--- src/rtl/phold_engine.sv ---
// PHOLD benchmark engine: seeds one event per LP, then pops min-time events and schedules random successors.
// Optional PHOLD_TRACE_EN prints every generated event during simulation.
module phold_engine #(
    parameter int unsigned NUM_LP    = 4,
    parameter int unsigned TIME_W    = 14,
    parameter int unsigned MIN_DELAY = 1,
    parameter logic [15:0] SEED      = 16'hACE1,
    localparam int unsigned LP_W     = $clog2(NUM_LP)
) (
    input  logic                   CLK,
    input  logic                   reset,
    input  logic                   start,
    input  logic [TIME_W-1:0]      end_time,
    output logic                   q_enq,
    output logic [TIME_W+LP_W-1:0] q_enq_data,
    input  logic                   q_full,
    output logic                   q_deq,
    input  logic [TIME_W+LP_W-1:0] q_deq_data,
    input  logic                   q_empty,
    output logic [TIME_W-1:0]      gvt,
    output logic [31:0]            evt_count,
    output logic                   busy,
    output logic                   done
);

    localparam int unsigned SUM_W = TIME_W + 8;
    localparam logic [LP_W-1:0] LAST_LP = LP_W'(NUM_LP - 1);

    typedef enum logic [2:0] {IDLE, INIT, PROC, GEN, DONE} state_t;

    state_t            state, state_nx;
    logic [TIME_W-1:0] end_q;
    logic [TIME_W-1:0] held_t;
    logic [LP_W-1:0]   idx;
    logic [15:0]       lfsr;

    logic [TIME_W-1:0] head_t;
    logic              past_end;
    logic [SUM_W-1:0]  sum;
    logic [TIME_W-1:0] new_t;
    logic [LP_W-1:0]   dest;
    logic              fb;

    assign head_t   = q_deq_data[TIME_W+LP_W-1 -: TIME_W];
    assign past_end = head_t > end_q;

    // Wide sum so any carry past TIME_W bits is visible for saturation.
    assign sum   = SUM_W'(held_t) + SUM_W'(MIN_DELAY) + SUM_W'(lfsr[6:0]);
    assign new_t = (|sum[SUM_W-1:TIME_W]) ? '1 : sum[TIME_W-1:0];
    assign dest  = lfsr[15 -: LP_W];
    assign fb    = lfsr[15] ^ lfsr[13] ^ lfsr[12] ^ lfsr[10];

    assign busy = state inside {INIT, PROC, GEN};
    assign done = (state == DONE);

    always_comb begin
        state_nx   = state;
        q_enq      = 1'b0;
        q_deq      = 1'b0;
        q_enq_data = '0;
        case (state)
            IDLE: if (start) state_nx = INIT;
            INIT: begin
                q_enq_data = {{TIME_W{1'b0}}, idx};
                if (!q_full) begin
                    q_enq = 1'b1;
                    if (idx == LAST_LP) state_nx = PROC;
                end
            end
            PROC: begin
                if (!q_empty) begin
                    if (past_end) begin
                        state_nx = DONE;
                    end else begin
                        q_deq    = 1'b1;
                        state_nx = GEN;
                    end
                end
            end
            GEN: begin
                q_enq_data = {new_t, dest};
                if (!q_full) begin
                    q_enq    = 1'b1;
                    state_nx = PROC;
                end
            end
            DONE:    state_nx = IDLE;
            default: state_nx = IDLE;
        endcase
        // Queue handshakes are suppressed on the reset edge so an aborted run never pushes or pops.
        if (reset) begin
            q_enq = 1'b0;
            q_deq = 1'b0;
        end
    end

    always_ff @(posedge CLK) begin
        if (reset) begin
            state     <= IDLE;
            gvt       <= '0;
            evt_count <= '0;
            lfsr      <= SEED;
            idx       <= '0;
            end_q     <= '0;
            held_t    <= '0;
        end else begin
            state <= state_nx;
            case (state)
                IDLE: begin
                    if (start) begin
                        end_q     <= end_time;
                        evt_count <= '0;
                        idx       <= '0;
                        lfsr      <= SEED;
                    end
                end
                INIT: if (!q_full && idx != LAST_LP) idx <= idx + 1'b1;
                PROC: begin
                    if (!q_empty) begin
                        gvt <= head_t;
                        if (!past_end) held_t <= head_t;
                    end
                end
                GEN: begin
                    if (!q_full) begin
                        evt_count <= evt_count + 32'd1;
                        lfsr      <= {lfsr[14:0], fb};
                    end
                end
                default: ;
            endcase
        end
    end

`ifdef PHOLD_TRACE_EN
    always_ff @(posedge CLK) begin
        if (!reset && state == GEN && !q_full)
            $display("%0t phold gen: held=%0d new=%0d dest=%0d", $time, held_t, new_t, dest);
    end
`else
    // No trace output in the default build.
`endif

endmodule

--- config.mk ---
export PLATFORM = asap7
export DESIGN_NAME = phold_engine
export DESIGN_NICKNAME = d
export VERILOG_FILES = /design/src/rtl/phold_engine.sv
export SDC_FILE = /design/constraint.sdc
export NUM_CORES = 1
export LEC_CHECK = 0
export ABC_AREA = 1
export BUFFER_PORTS_ARGS = -buffer_cell BUFx4_ASAP7_75t_R
export CAP_MARGIN = 20
export CORE_MARGIN = 2
export CORE_UTILIZATION = 25
export CORNER = BC
export DETAILED_ROUTE_END_ITERATION = 8
export PLACE_DENSITY = 0.5
export SLEW_MARGIN = 5
export SYNTH_ARGS = -nofsm -noshare
export SYNTH_HDL_FRONTEND = slang
export SYNTH_SLANG_ARGS = --single-unit
--- constraint.sdc ---
# times in ps, capacitances in fF
create_clock -name CLK -period 315 [get_ports CLK]
set_input_delay 0 -clock CLK [delete_from_list [all_inputs] [get_ports CLK]]
set_output_delay 0 -clock CLK [all_outputs]
set_load 2 [all_outputs]
# Word level (Yosys, flattened, before mapping)

Index checks and enable logic that the tools add are counted.
W data, S select, Z words.

Memories kept: 0
Memory bits (read-only): 0
Register bits: 95
Memory bits (writable): 0
Bits in latches: 0
Input port bits: 35
Logic and storage cells: 68
Output and inout port bits: 66

Reduce and logical (&&, ||, !) cells: 14
Bitwise operators: 5
Mux-type cells: 25
Shifts and indexed selects: 0
$add $sub $neg: 4
$lt $le $gt $ge: 1
Multiply operators: 0
Divide/modulo/power cells: 0
Eq/ne operators: 12

Operator list:

| cell                    | number |
|---|---|
| $mux W32                | 2 |
| $pmux W16 S2            | 2 |
| $pmux W32 S2            | 1 |
| $add A32 B1 Y32 const B | 1 |
| $mux W16                | 2 |
| $mux W3                 | 6 |
| $add A15 B7 Y16         | 1 |
| $add A14 B1 Y15 const B | 1 |
| $gt A14 B14 Y1          | 1 |
| $mux W14                | 1 |
| $pmux W3 S4             | 1 |
| $ne A2 B2 Y1 const B    | 5 |
| $reduce_and A3 Y1       | 3 |
| $reduce_or A8 Y1        | 1 |
| $mux W1                 | 7 |
| $eq A3 B2 Y1 const B    | 2 |
| $reduce_and A5 Y1       | 1 |
| $mux W2                 | 2 |
| $ne A2 B1 Y1 const B    | 2 |
| $pmux W2 S2             | 1 |
| $reduce_and A2 Y1       | 2 |
| $reduce_bool A2 Y1      | 2 |
| $eq A3 B1 Y1 const B    | 1 |
| $eq A3 B3 Y1 const B    | 1 |
| 9 further kinds         | 12 |

# Depth between registers and ports, before layout

Gate-level depths: netlist (run 1).

Word-level depth: 5
Gate-level depth with buffers: 12
Mapped depth without buffers: 11

# Worst setup path after synthesis (run 1)

No wires, ideal clock.

Path kind: reg2reg
Start point: register state[0]
End point: register evt_count[28]
Arrival: 210.7 ps
Clock period less this slack: 226.1 ps
Library setup time: 15.4 ps
Buffers on the path: 1
Stages on the path, launching flop included: 10
Slack: 88.9 ps
Data required time: 299.6 ps
Path through: DFFHQNx1 -> INVx2 -> AND3x1 -> BUFx6f -> NAND2x2 -> NAND2x2 -> AND3x4 -> AND3x4 -> OAI21x1 -> NOR2x2

Word-level cells in the longest chain between the ends: 3
Elaborated cells between the ends (all ways): 7
Classes of those cells: eq/ne (3); mux (1); reduce/logical (3)

RTL lines:

| element                                                      | line | source |
|---|---|---|
| from (decl)                                                  | 31   | `state_t state, state_nx;` |
| from (signal assigned)                                       | 107  | `state <= state_nx;` |
| $eq A3 B2 Y1 or $logic_not A3 Y1 (tied branches)             | 108  | `case (state)` |
| $ne A2 B2 Y1 (no line) or $reduce_bool A2 Y1 (tied branches) | n/a  |  |
| $reduce_and A3 Y1 (no line)                                  | n/a  |  |
| to (signal assigned)                                         | 126  | `evt_count <= evt_count + 32'd1;` |
| to (decl)                                                    | 21   | `output logic [31:0] evt_count,` |

Several ways; a longest one is shown, not always the timed one.
A chain may end at the register's enable or synchronous reset.

# Final worst setup path (run 1)

Start point: register lfsr[0]
End point: output q_enq_data[2]

Word-level cells in the longest chain between the ends: 4

RTL lines:

| element                | line | source |
|---|---|---|
| from (decl)            | 35   | `logic [15:0] lfsr;` |
| from (signal assigned) | 127  | `lfsr <= {lfsr[14:0], fb};` |
| $add A15 B7 Y16 *      | 48   | `assign sum = SUM_W'(held_t) + SUM_W'(MIN_DELAY) + SUM_W'(lfsr[6:0]);` |
| $reduce_or A8 Y1       | 49   | `assign new_t = (\|sum[SUM_W-1:TIME_W]) ? '1 : sum[TIME_W-1:0];` |
| $mux W14 *             | 49   |  |
| $pmux W16 S2 *         | 61   | `case (state)` |
| to (decl)              | 15   | `output logic [TIME_W+LP_W-1:0] q_enq_data,` |

Mark *: on every way between the ends. The rest lies on a longest branch, timed or not.

==> results of run 1 <==
-- per-layer routing --
layer,up-vias,global-route usage
M3,218,0.0940
M4,84,0.0146
M5,0,0.0179
M6,0,0
M2,3446,0.113
M7,-,0
M1,2641,-
-- tightest hold or removal path: stages --
cell,delay (ps)
BUFx2,11
BUFx4,20
BUFx2,16
NAND3x1,12
AOI21x1,8
-- state kept, by name, indices dropped and copies added, names as in the netlist --
signal and count:
evt_count 32, lfsr 16, end_q 14, gvt 14, held_t 14, state 3
idx 2
-- cell type report --
class | instances | area, µm² | area share
Clock buffer | 10 | 1.15 | 0.0108
Tap cell | 134 | 3.91 | 0.0365
Multi-Input combinational cell | 462 | 50.8 | 0.475
Inverter | 108 | 4.83 | 0.0451
Timing Repair Buffer | 202 | 17.8 | 0.166
Sequential cell | 95 | 27.7 | 0.259
Clock inverter | 6 | 0.846 | 0.00790
-- cells by family after synthesis --
family / Yosys count / share of synthesized area
AO/OA/AOI/OAI: 189 / 0.253
XOR/XNOR: 28 / 0.0524
adder cells (fa/ha/maj): 2 / 0.00391
buffers and inverters: 137 / 0.0844
flip-flops: 95 / 0.323
AND/OR/NAND/NOR: 243 / 0.283
-- what timing repair did --
| item | in CTS | in global routing |
|---|---|---|
| gates resized for setup | 0 | 1 |
| setup endpoints to repair | 0 | 12 |
| hold endpoints to repair | 51 | 0 |
| hold buffers | 96 | 0 |
-- layout by cell type (no fill, tap or decap), types with 8 or more instances in the layout --
cell      count
INVx1       103
DFFHQNx1     95
AOI21x1      60
AND3x1       29
OR4x1         8
BUFx4       107
BUFx2        96
XOR2x2       22
OAI21x1      41
OA211x2      15
NAND3x1      20
OA21x2       38
AND2x2       20
NOR2x1       45
NOR3x1        9
AO21x1       13
AO22x1        9
NAND2x1      86
-- worst max-delay path by stage --
stage,endpoint,slack (ps),cells after the start
global placement,evt_count[6]$_SDFFE_PP0P_,53,8
finish,q_enq_data[2],27,10
CTS,q_enq_data[11],3,10
floorplan,evt_count[28]$_SDFFE_PP0P_,89,9
global route,q_enq_data[2],7,10
detailed placement,evt_count[6]$_SDFFE_PP0P_,52,8
-- metrics by stage --
| step | instances | instance area [µm²] | hold slack, ps | setup WS, ps |
|---|---|---|---|---|
| after floorplan | 694 | 85.7 | 6.80 | 88.9 |
| final | 1017 | 107 | 2.72 | 26.5 |
| after global routing | 1017 | 107 | 2.00 | 7.32 |
| after CTS | 1017 | 107 | 0.428 | 2.52 |
| after global placement | 905 | 98.0 | 28.0 | 52.6 |
| after detailed placement | 905 | 98.0 | 28.1 | 52.2 |
-- where the power goes --
part / switching, W / internal [W]
registers: 0.0000508 / 0.000538
logic: 0.000313 / 0.000260
clock network: 0.000184 / 0.000107
total: 0.000548 / 0.000905
==> results.cfg, run 1 <==
[clock_network]
clk_pin_slew_worst_paths_ps = 23
clock_sinks = 95
cts_tree = done
root_buffer = BUFx4
ctsHtreeMaxLevel = 3
tritoncts.num_buffers = 9
cts_buffer_depth = 2
cts_setup_buffers = 0
insertion_delay_ps = 53

[yosys]
synthCells = 694
netlist_area_um2 = 85.7
synth-async-reset-ratio = 0
ys_top_cells_by_area = DFFHQNx1, NAND2x1, AOI21x1
synth_top_area_share = 0.323
synth_top_cells_by_count = INVx1, DFFHQNx1, NAND2x1
synth-seq-area-share = 0.323
yosysTopAreaCell = DFFHQNx1
synth.avg_cell_area_um2 = 0.123
yosysMostFrequentCell = INVx1
synth_fp_nets = 730
yosysWarnings = 1
synth_cell_types = 38
ys_seq_elements = 95
ys.flop_type = DFFHQNx1

[worst_setup_path]
worstSetupPathType = reg2out
slowest_stage = DFFHQNx1
startpoint = lfsr[0]$_SDFFE_PP1P_
cp_common_cell = AOI21x1
critPathRequiredTime_ps = 315
crit_family = simple AND/OR/NAND/NOR gates
ff2ff_path_depth = 7
end_kind = output port
r2r-end = evt_count[7]$_SDFFE_PP0P_
start_kind = flop
reg2reg_from = state[0]$_SDFFE_PP0P_
crit_buf_inv = 2
cpPeakStageDelay_ps = 51
r2r_slack_ps = 49
cp_cell_sequence = NAND2x1 > FAx1 > INVx1 > AND3x1 > OA21x2 > AOI21x1 > OAI21x1 > NAND2x2 > AOI21x1 > BUFx4
critPathArrivalTime_ps = 288
crit_path_max_fanout = 12

[floorplanning]
ioPinCount = 101
start_util = 0.257
core_um2 = 333
die_area_um2 = 507
num_rows = 67
die_x_um = 22.5
die_h_um = 22.5

[pwr]
power_density_nw_per_um2 = 13600
p_leak_nw = 67.7
finalPower_w = 0.00145
ir_worst_vdd_v = 0.00277

[route]
highest_layer = M5
via_per_inst = 6.28
routedLengthm2_um = 882
drt-pass1-iter-count = 3
wl_mm = 2.05
wl_m4_um = 120
ant_nets = 0
wire_per_inst_um = 2.02
drtIter0Drc = 79
route.m3.wl_um = 958
drc = 0
vias = 6389

[sta]
max_freq_mhz = 3470
min_period_over_period = 0.916
worstMarginPinSlew_ps = 99.3
max_slew_margin = 0.690
finClkSkew_ps = 4.83
slew_viol_final = 0
min_period_ps = 288
tns_ps = 0
hold_viol_final = 0
rsz0062_at_grt = no
setup_violations = 0

[run_status]
outcome = completed

[grt]
grt_overflow = 0
grt_pass1_wl_mm = 3.18
grt_max_degree = 51
grtUsageTotal = 0.0491
grt_pass1_vias = 5921

[cells_and_area]
syn2layout_area_growth_pct = 24.9
diodes = 0
drive_gt1_frac = 0.385
final.fill_count = 1677
final_core_util = 0.321
nets = 914

[run]
cap_violations = 0

[min_path]
min-delay-start = q_deq_data[11]
hold-path-endpoint = held_t[9]$_SDFFE_PP0P_
hold_class = in2reg
whs_path_depth = 5

[placement]
gp_congestion = 0.528
io_buffers = 98
hpwl_mm = 1.58
Note: power is estimated with default switching activity, not from simulation.
==> run 2: changes to the inputs <==
--- a/config.mk
+++ b/config.mk
@@ -5,14 +5,13 @@
 export SDC_FILE = /design/constraint.sdc
 export NUM_CORES = 1
 export LEC_CHECK = 0
-export ABC_AREA = 1
 export BUFFER_PORTS_ARGS = -buffer_cell BUFx4_ASAP7_75t_R
 export CAP_MARGIN = 20
 export CORE_MARGIN = 2
 export CORE_UTILIZATION = 25
 export CORNER = BC
 export DETAILED_ROUTE_END_ITERATION = 8
-export PLACE_DENSITY = 0.5
+export PLACE_DENSITY = 0.51
 export SLEW_MARGIN = 5
 export SYNTH_ARGS = -nofsm -noshare
 export SYNTH_HDL_FRONTEND = slang
==> results.cfg, run 2 <==
[cells_and_area]
drive_gt1_frac = 0.511
nets = 806
reg_top3 = evt_count: 32 flops, lfsr: 16 flops
top_register = evt_count
final_area_um2 = 99.5
layout_common_cells = BUFx4, BUFx2, DFFHQNx1, INVx1, OA211x2
syn2layout_area_growth_pct = 26.3
final_common_cell = BUFx4
largest_register_ffs = 32
diodes = 0
final_cells = 905
final.fill_count = 1444

[worst_setup_path]
startpoint = lfsr[0]$_SDFFE_PP1P_
slowest_stage = DFFHQNx2
cp_cell_sequence = NAND2x1 > FAx1 > OAI21x1 > AO221x1 > NAND2x1 > MAJx2 > NOR3x2 > OA211x2 > BUFx4
critPathRequiredTime_ps = 315
crit_path_max_fanout = 12
start_kind = flop
cpPeakStageDelay_ps = 54
r2r-end = held_t[0]$_SDFFE_PP0P_
reg2reg_from = end_q[13]$_SDFFE_PP0P_
crit_buf_inv = 1
ff2ff_path_depth = 7
worstSetupPathType = reg2out
cp_common_cell = NAND2x1
end_kind = output port
critPathArrivalTime_ps = 297
r2r_slack_ps = 54
crit_family = compound AO/OA/AOI/OAI gates

[min_path]
hold-path-endpoint = held_t[13]$_SDFFE_PP0P_
whs_path_depth = 4
min-delay-start = q_deq_data[15]
hold_class = in2reg

[placement]
placed_area_um2 = 90.3
numPlacedInstances = 794
pre_cts_ws_ps = 42.4
hpwl_mm = 1.30
io_buffers = 98
gp_congestion = 0.527

[grt]
grt_overflow = 0
grt_pass1_wl_mm = 2.78
grtUsageTotal = 0.0451
grt_pass1_vias = 5345
grt_max_degree = 61

[sta]
tns_ps = 0
finClkSkew_ps = 3.66
setup_violations = 0
min_period_over_period = 0.942
slew_viol_final = 0
rsz0062_at_grt = no
min_period_ps = 297
max_slew_margin = 0.636
hold_viol_final = 0
setup_slack_ps = 18.3
max_freq_mhz = 3370
worstMarginPinSlew_ps = 117

[run]
cap_violations = 0

[pwr]
power_density_nw_per_um2 = 15500
ir_worst_vdd_v = 0.00353
p_leak_nw = 64.9

[route]
via_per_inst = 6.37
drtIter0Drc = 107
drc = 0
vias = 5762
ant_nets = 0
wl_m4_um = 126
route.m3.wl_um = 802
wire_per_inst_um = 1.94
routedLengthm2_um = 772
drt-pass1-iter-count = 4
wl_mm = 1.76
highest_layer = M5

[clock_network]
root_buffer = BUFx4
cts_tree = done
clk_pin_slew_worst_paths_ps = 23
insertion_delay_ps = 50
clock_sinks = 95
tritoncts.num_buffers = 9
ctsHtreeMaxLevel = 3
cts_buffer_depth = 2

[yosys]
synth-seq-area-share = 0.352
synth_cell_types = 41
netlist_area_um2 = 78.8
synth.avg_cell_area_um2 = 0.132
synth-async-reset-ratio = 0
yosysWarnings = 1
ys.flop_type = DFFHQNx1
ys_seq_elements = 95
synth_top_area_share = 0.352
ys_top_cells_by_area = DFFHQNx1, OA211x2, NAND2x1
synth_top_cells_by_count = DFFHQNx1, INVx1, OA211x2
yosysMostFrequentCell = DFFHQNx1
yosysTopAreaCell = DFFHQNx1
synth_fp_nets = 632
synthCells = 596

[floorplanning]
start_util = 0.254
num_rows = 65
core_um2 = 310
die_x_um = 21.8
ioPinCount = 101
die_h_um = 21.8
die_area_um2 = 473

[run_status]
outcome = completed
[run 2: final cells by class]
type	count	area, µm²	share of cell area
inverters	77	3.37	0.0338
repair buffers	200	17.6	0.177
clock buffers	14	1.97	0.0198
multi-input cells	387	44.9	0.451
flip-flops and latches	95	27.7	0.278
well taps	130	3.79	0.0381
clock inverters	2	0.204	0.00205
[run 2: worst max path at each step]
| stage | slack, ps | end | cells after the start |
|---|---|---|---|
| 2_1_floorplan | 74 | held_t[5]$_SDFFE_PP0P_ | 7 |
| 3_3_place_gp | 45 | q_deq | 7 |
| 3_5_place_dp | 42 | held_t[0]$_SDFFE_PP0P_ | 6 |
| 4_1_cts | 11 | q_enq_data[11] | 9 |
| 5_1_grt | 2 | q_enq_data[11] | 9 |
| 6_report | 18 | q_enq_data[13] | 9 |
[run 2: cells by family after synthesis]
logic type | Yosys count | share of synthesized area
AND/OR/NAND/NOR | 194 | 0.230
AO/OA/AOI/OAI | 154 | 0.259
buffers and inverters | 114 | 0.0803
flip-flops | 95 | 0.352
XOR/XNOR | 35 | 0.0718
adder cells (fa/ha/maj) | 4 | 0.00759
[run 2: where the power goes]
| part | switching [W] | total, W | internal (W) |
|---|---|---|---|
| combinational | 0.000283 | 0.000589 | 0.000306 |
| sequential | 0.0000654 | 0.000619 | 0.000553 |
| clock | 0.000165 | 0.000332 | 0.000167 |
[run 2: tightest hold or removal path: cells and delay by family]
family                 cells  cell delay, ps
AOI/OAI and AO/OA          2              36
buffers and inverters      2              30
[run 2: through the flow]
stage | total power [W] | util | hold WS, ps
after floorplan | 0.00108 | - | -3.68
after global placement | 0.00118 | 0.291 | 19.8
after detailed placement | 0.00117 | 0.291 | 20.1
after CTS | 0.00155 | 0.321 | 0.134
after global routing | 0.00160 | 0.321 | 0.0402
final | 0.00154 | 0.321 | 3.11
[run 2: repair_timing]
item                                    CTS  global route
resized for setup                         2             0
setup buffers                             1             1
endpoints found under the setup margin    4             2
hold buffers                             92             1
endpoints found under the hold margin    52             1
pin swaps                                 1             1
[run 2: layer usage]
layer  track usage  up-vias
M6               0        0
M7               0        -
M2           0.103     3083
M4          0.0179       59
M1               -     2407
M3          0.0844      213
M5          0.0147        0
==> run 3: changes to the inputs <==
--- a/config.mk
+++ b/config.mk
@@ -11,7 +11,7 @@
 export CORE_UTILIZATION = 25
 export CORNER = BC
 export DETAILED_ROUTE_END_ITERATION = 8
-export PLACE_DENSITY = 0.51
+export PLACE_DENSITY_LB_ADDON = 0.2
 export SLEW_MARGIN = 5
 export SYNTH_ARGS = -nofsm -noshare
 export SYNTH_HDL_FRONTEND = slang
==> constraint.sdc (replaced) <==
# times in ps, capacitances in fF
create_clock -name CLK -period 340 [get_ports CLK]
set_input_delay 0 -clock CLK [delete_from_list [all_inputs] [get_ports CLK]]
set_output_delay 0 -clock CLK [all_outputs]
set_load 2 [all_outputs]
==> results.cfg, run 3 (synthesized netlist as in run 2, its figures left out) <==
[run_status]
outcome = completed

[placement]
hpwl_mm = 1.42
placed_area_um2 = 90.2
gp_congestion = 0.536
io_buffers = 98

[grt]
grt_pass1_vias = 5539
grt_pass1_wl_mm = 2.92
grt_max_degree = 33
grtUsageTotal = 0.0473
grt_overflow = 0

[floorplanning]
ioPinCount = 101
start_util = 0.254
die_x_um = 21.8
die_area_um2 = 473
core_um2 = 310
die_h_um = 21.8
num_rows = 65

[sta]
slew_viol_final = 0
min_period_ps = 317
tns_ps = 0
worstMarginPinSlew_ps = 146
max_slew_margin = 0.543
max_freq_mhz = 3150
holdWs_ps = 3.57
min_period_over_period = 0.933
hold_viol_final = 0
finClkSkew_ps = 4.49
rsz0062_at_grt = no
setup_violations = 0

[worst_setup_path]
worstSetupPathType = reg2out
r2r_slack_ps = 76
reg2reg_from = state[0]$_SDFFE_PP0P_
start_kind = flop
end_kind = output port
r2r-end = evt_count[31]$_SDFFE_PP0P_
critPathRequiredTime_ps = 340
crit_path_max_fanout = 12
ff2ff_path_depth = 6
critPathArrivalTime_ps = 317

[route]
wl_mm = 1.87
vias = 5836
ant_nets = 0
via_per_inst = 6.48
drtIter0Drc = 123
wire_per_inst_um = 2.08
drt-pass1-iter-count = 4
drc = 0

[clock_network]
insertion_delay_ps = 51
clock_sinks = 95
cts_tree = done
tritoncts.num_buffers = 9
cts_buffer_depth = 2
clk_pin_slew_worst_paths_ps = 21
root_buffer = BUFx4
ctsHtreeMaxLevel = 3

[cells_and_area]
drive_gt1_frac = 0.507
seqCellArea_um2 = 27.7
multi_input_area_um2 = 44.8
layout_common_cells = BUFx4, DFFHQNx1, BUFx2, INVx1, OA211x2
final.fill_count = 1442
nets = 802
reg_top3 = evt_count: 32 flops, lfsr: 16 flops
final_area_um2 = 98.9
diodes = 0
largest_register_ffs = 32
final_common_cell = BUFx4
top_register = evt_count
syn2layout_area_growth_pct = 25.5

[min_path]
hold-path-endpoint = held_t[2]$_SDFFE_PP0P_
whs_path_depth = 4
min-delay-start = q_deq_data[4]
hold_class = in2reg

[run]
cap_violations = 0

[pwr]
power_density_nw_per_um2 = 14100
p_leak_nw = 64.3
ir_worst_vdd_v = 0.00361
[run 3: what timing repair did]
action / 4_1_cts / 5_1_grt
resized for setup: 1 / 0
hold buffers: 91 / 0
hold endpoints to repair: 52 / 0
setup buffers: 0 / 1
endpoints found under the setup margin: 1 / 1
pin swaps: 0 / 1
[run 3: worst max-delay path by stage]
stage                           start                     end  slack (ps)  cells past startpoint
2_1_floorplan   end_q[9]$_SDFFE_PP0P_  held_t[5]$_SDFFE_PP0P_          99                      7
3_3_place_gp   end_q[13]$_SDFFE_PP0P_  held_t[1]$_SDFFE_PP0P_          51                      6
3_5_place_dp   end_q[13]$_SDFFE_PP0P_  held_t[1]$_SDFFE_PP0P_          48                      6
4_1_cts        end_q[13]$_SDFFE_PP0P_                   q_deq           8                      7
5_1_grt        end_q[13]$_SDFFE_PP0P_                   q_deq           9                      8
6_report         lfsr[0]$_SDFFE_PP1P_          q_enq_data[13]          23                      9
[run 3: layer usage]
layer,routed length (µm),vias up,global-route usage
M1,-,2400,-
M2,789,3134,0.105
M3,911,233,0.0952
M4,123,69,0.0173
M5,47,0,0.0117
M6,0,0,0
M7,0,-,0
[run 3: metrics by stage]
stage | power [W] | utilization | instances | setup WS [ps]
floorplan | 0.00100 | - | 596 | 99.3
global placement | 0.00109 | 0.291 | 793 | 50.8
detailed placement | 0.00109 | 0.291 | 793 | 47.6
CTS | 0.00141 | 0.319 | 900 | 8.38
global route | 0.00145 | 0.319 | 901 | 9.08
finish | 0.00140 | 0.319 | 901 | 22.9
[run 3: cell type report]
cell class | instances | share of cell area
multi-input combinational | 387 | 0.453
sequential | 95 | 0.280
timing repair buffer | 196 | 0.176
tap | 130 | 0.0383
inverter | 77 | 0.0341
clock buffer | 13 | 0.0159
clock inverter | 3 | 0.00295
[run 3: where the power goes]
part | internal [W] | leakage (nW) | switching [W]
clock | 0.000120 | 1.50 | 0.000153
sequential | 0.000513 | 15.3 | 0.0000632
combinational | 0.000284 | 47.6 | 0.000265
[run 3: critical path: stages (launching register included)]
cell and delay [ps]:
DFFHQNx1 55, NAND2x1 13, FAx1 28, OAI21x1 17, AO221x1 26, NAND2x1 15
MAJx2 24, NOR3x1 32, OA211x2 33, BUFx4 20
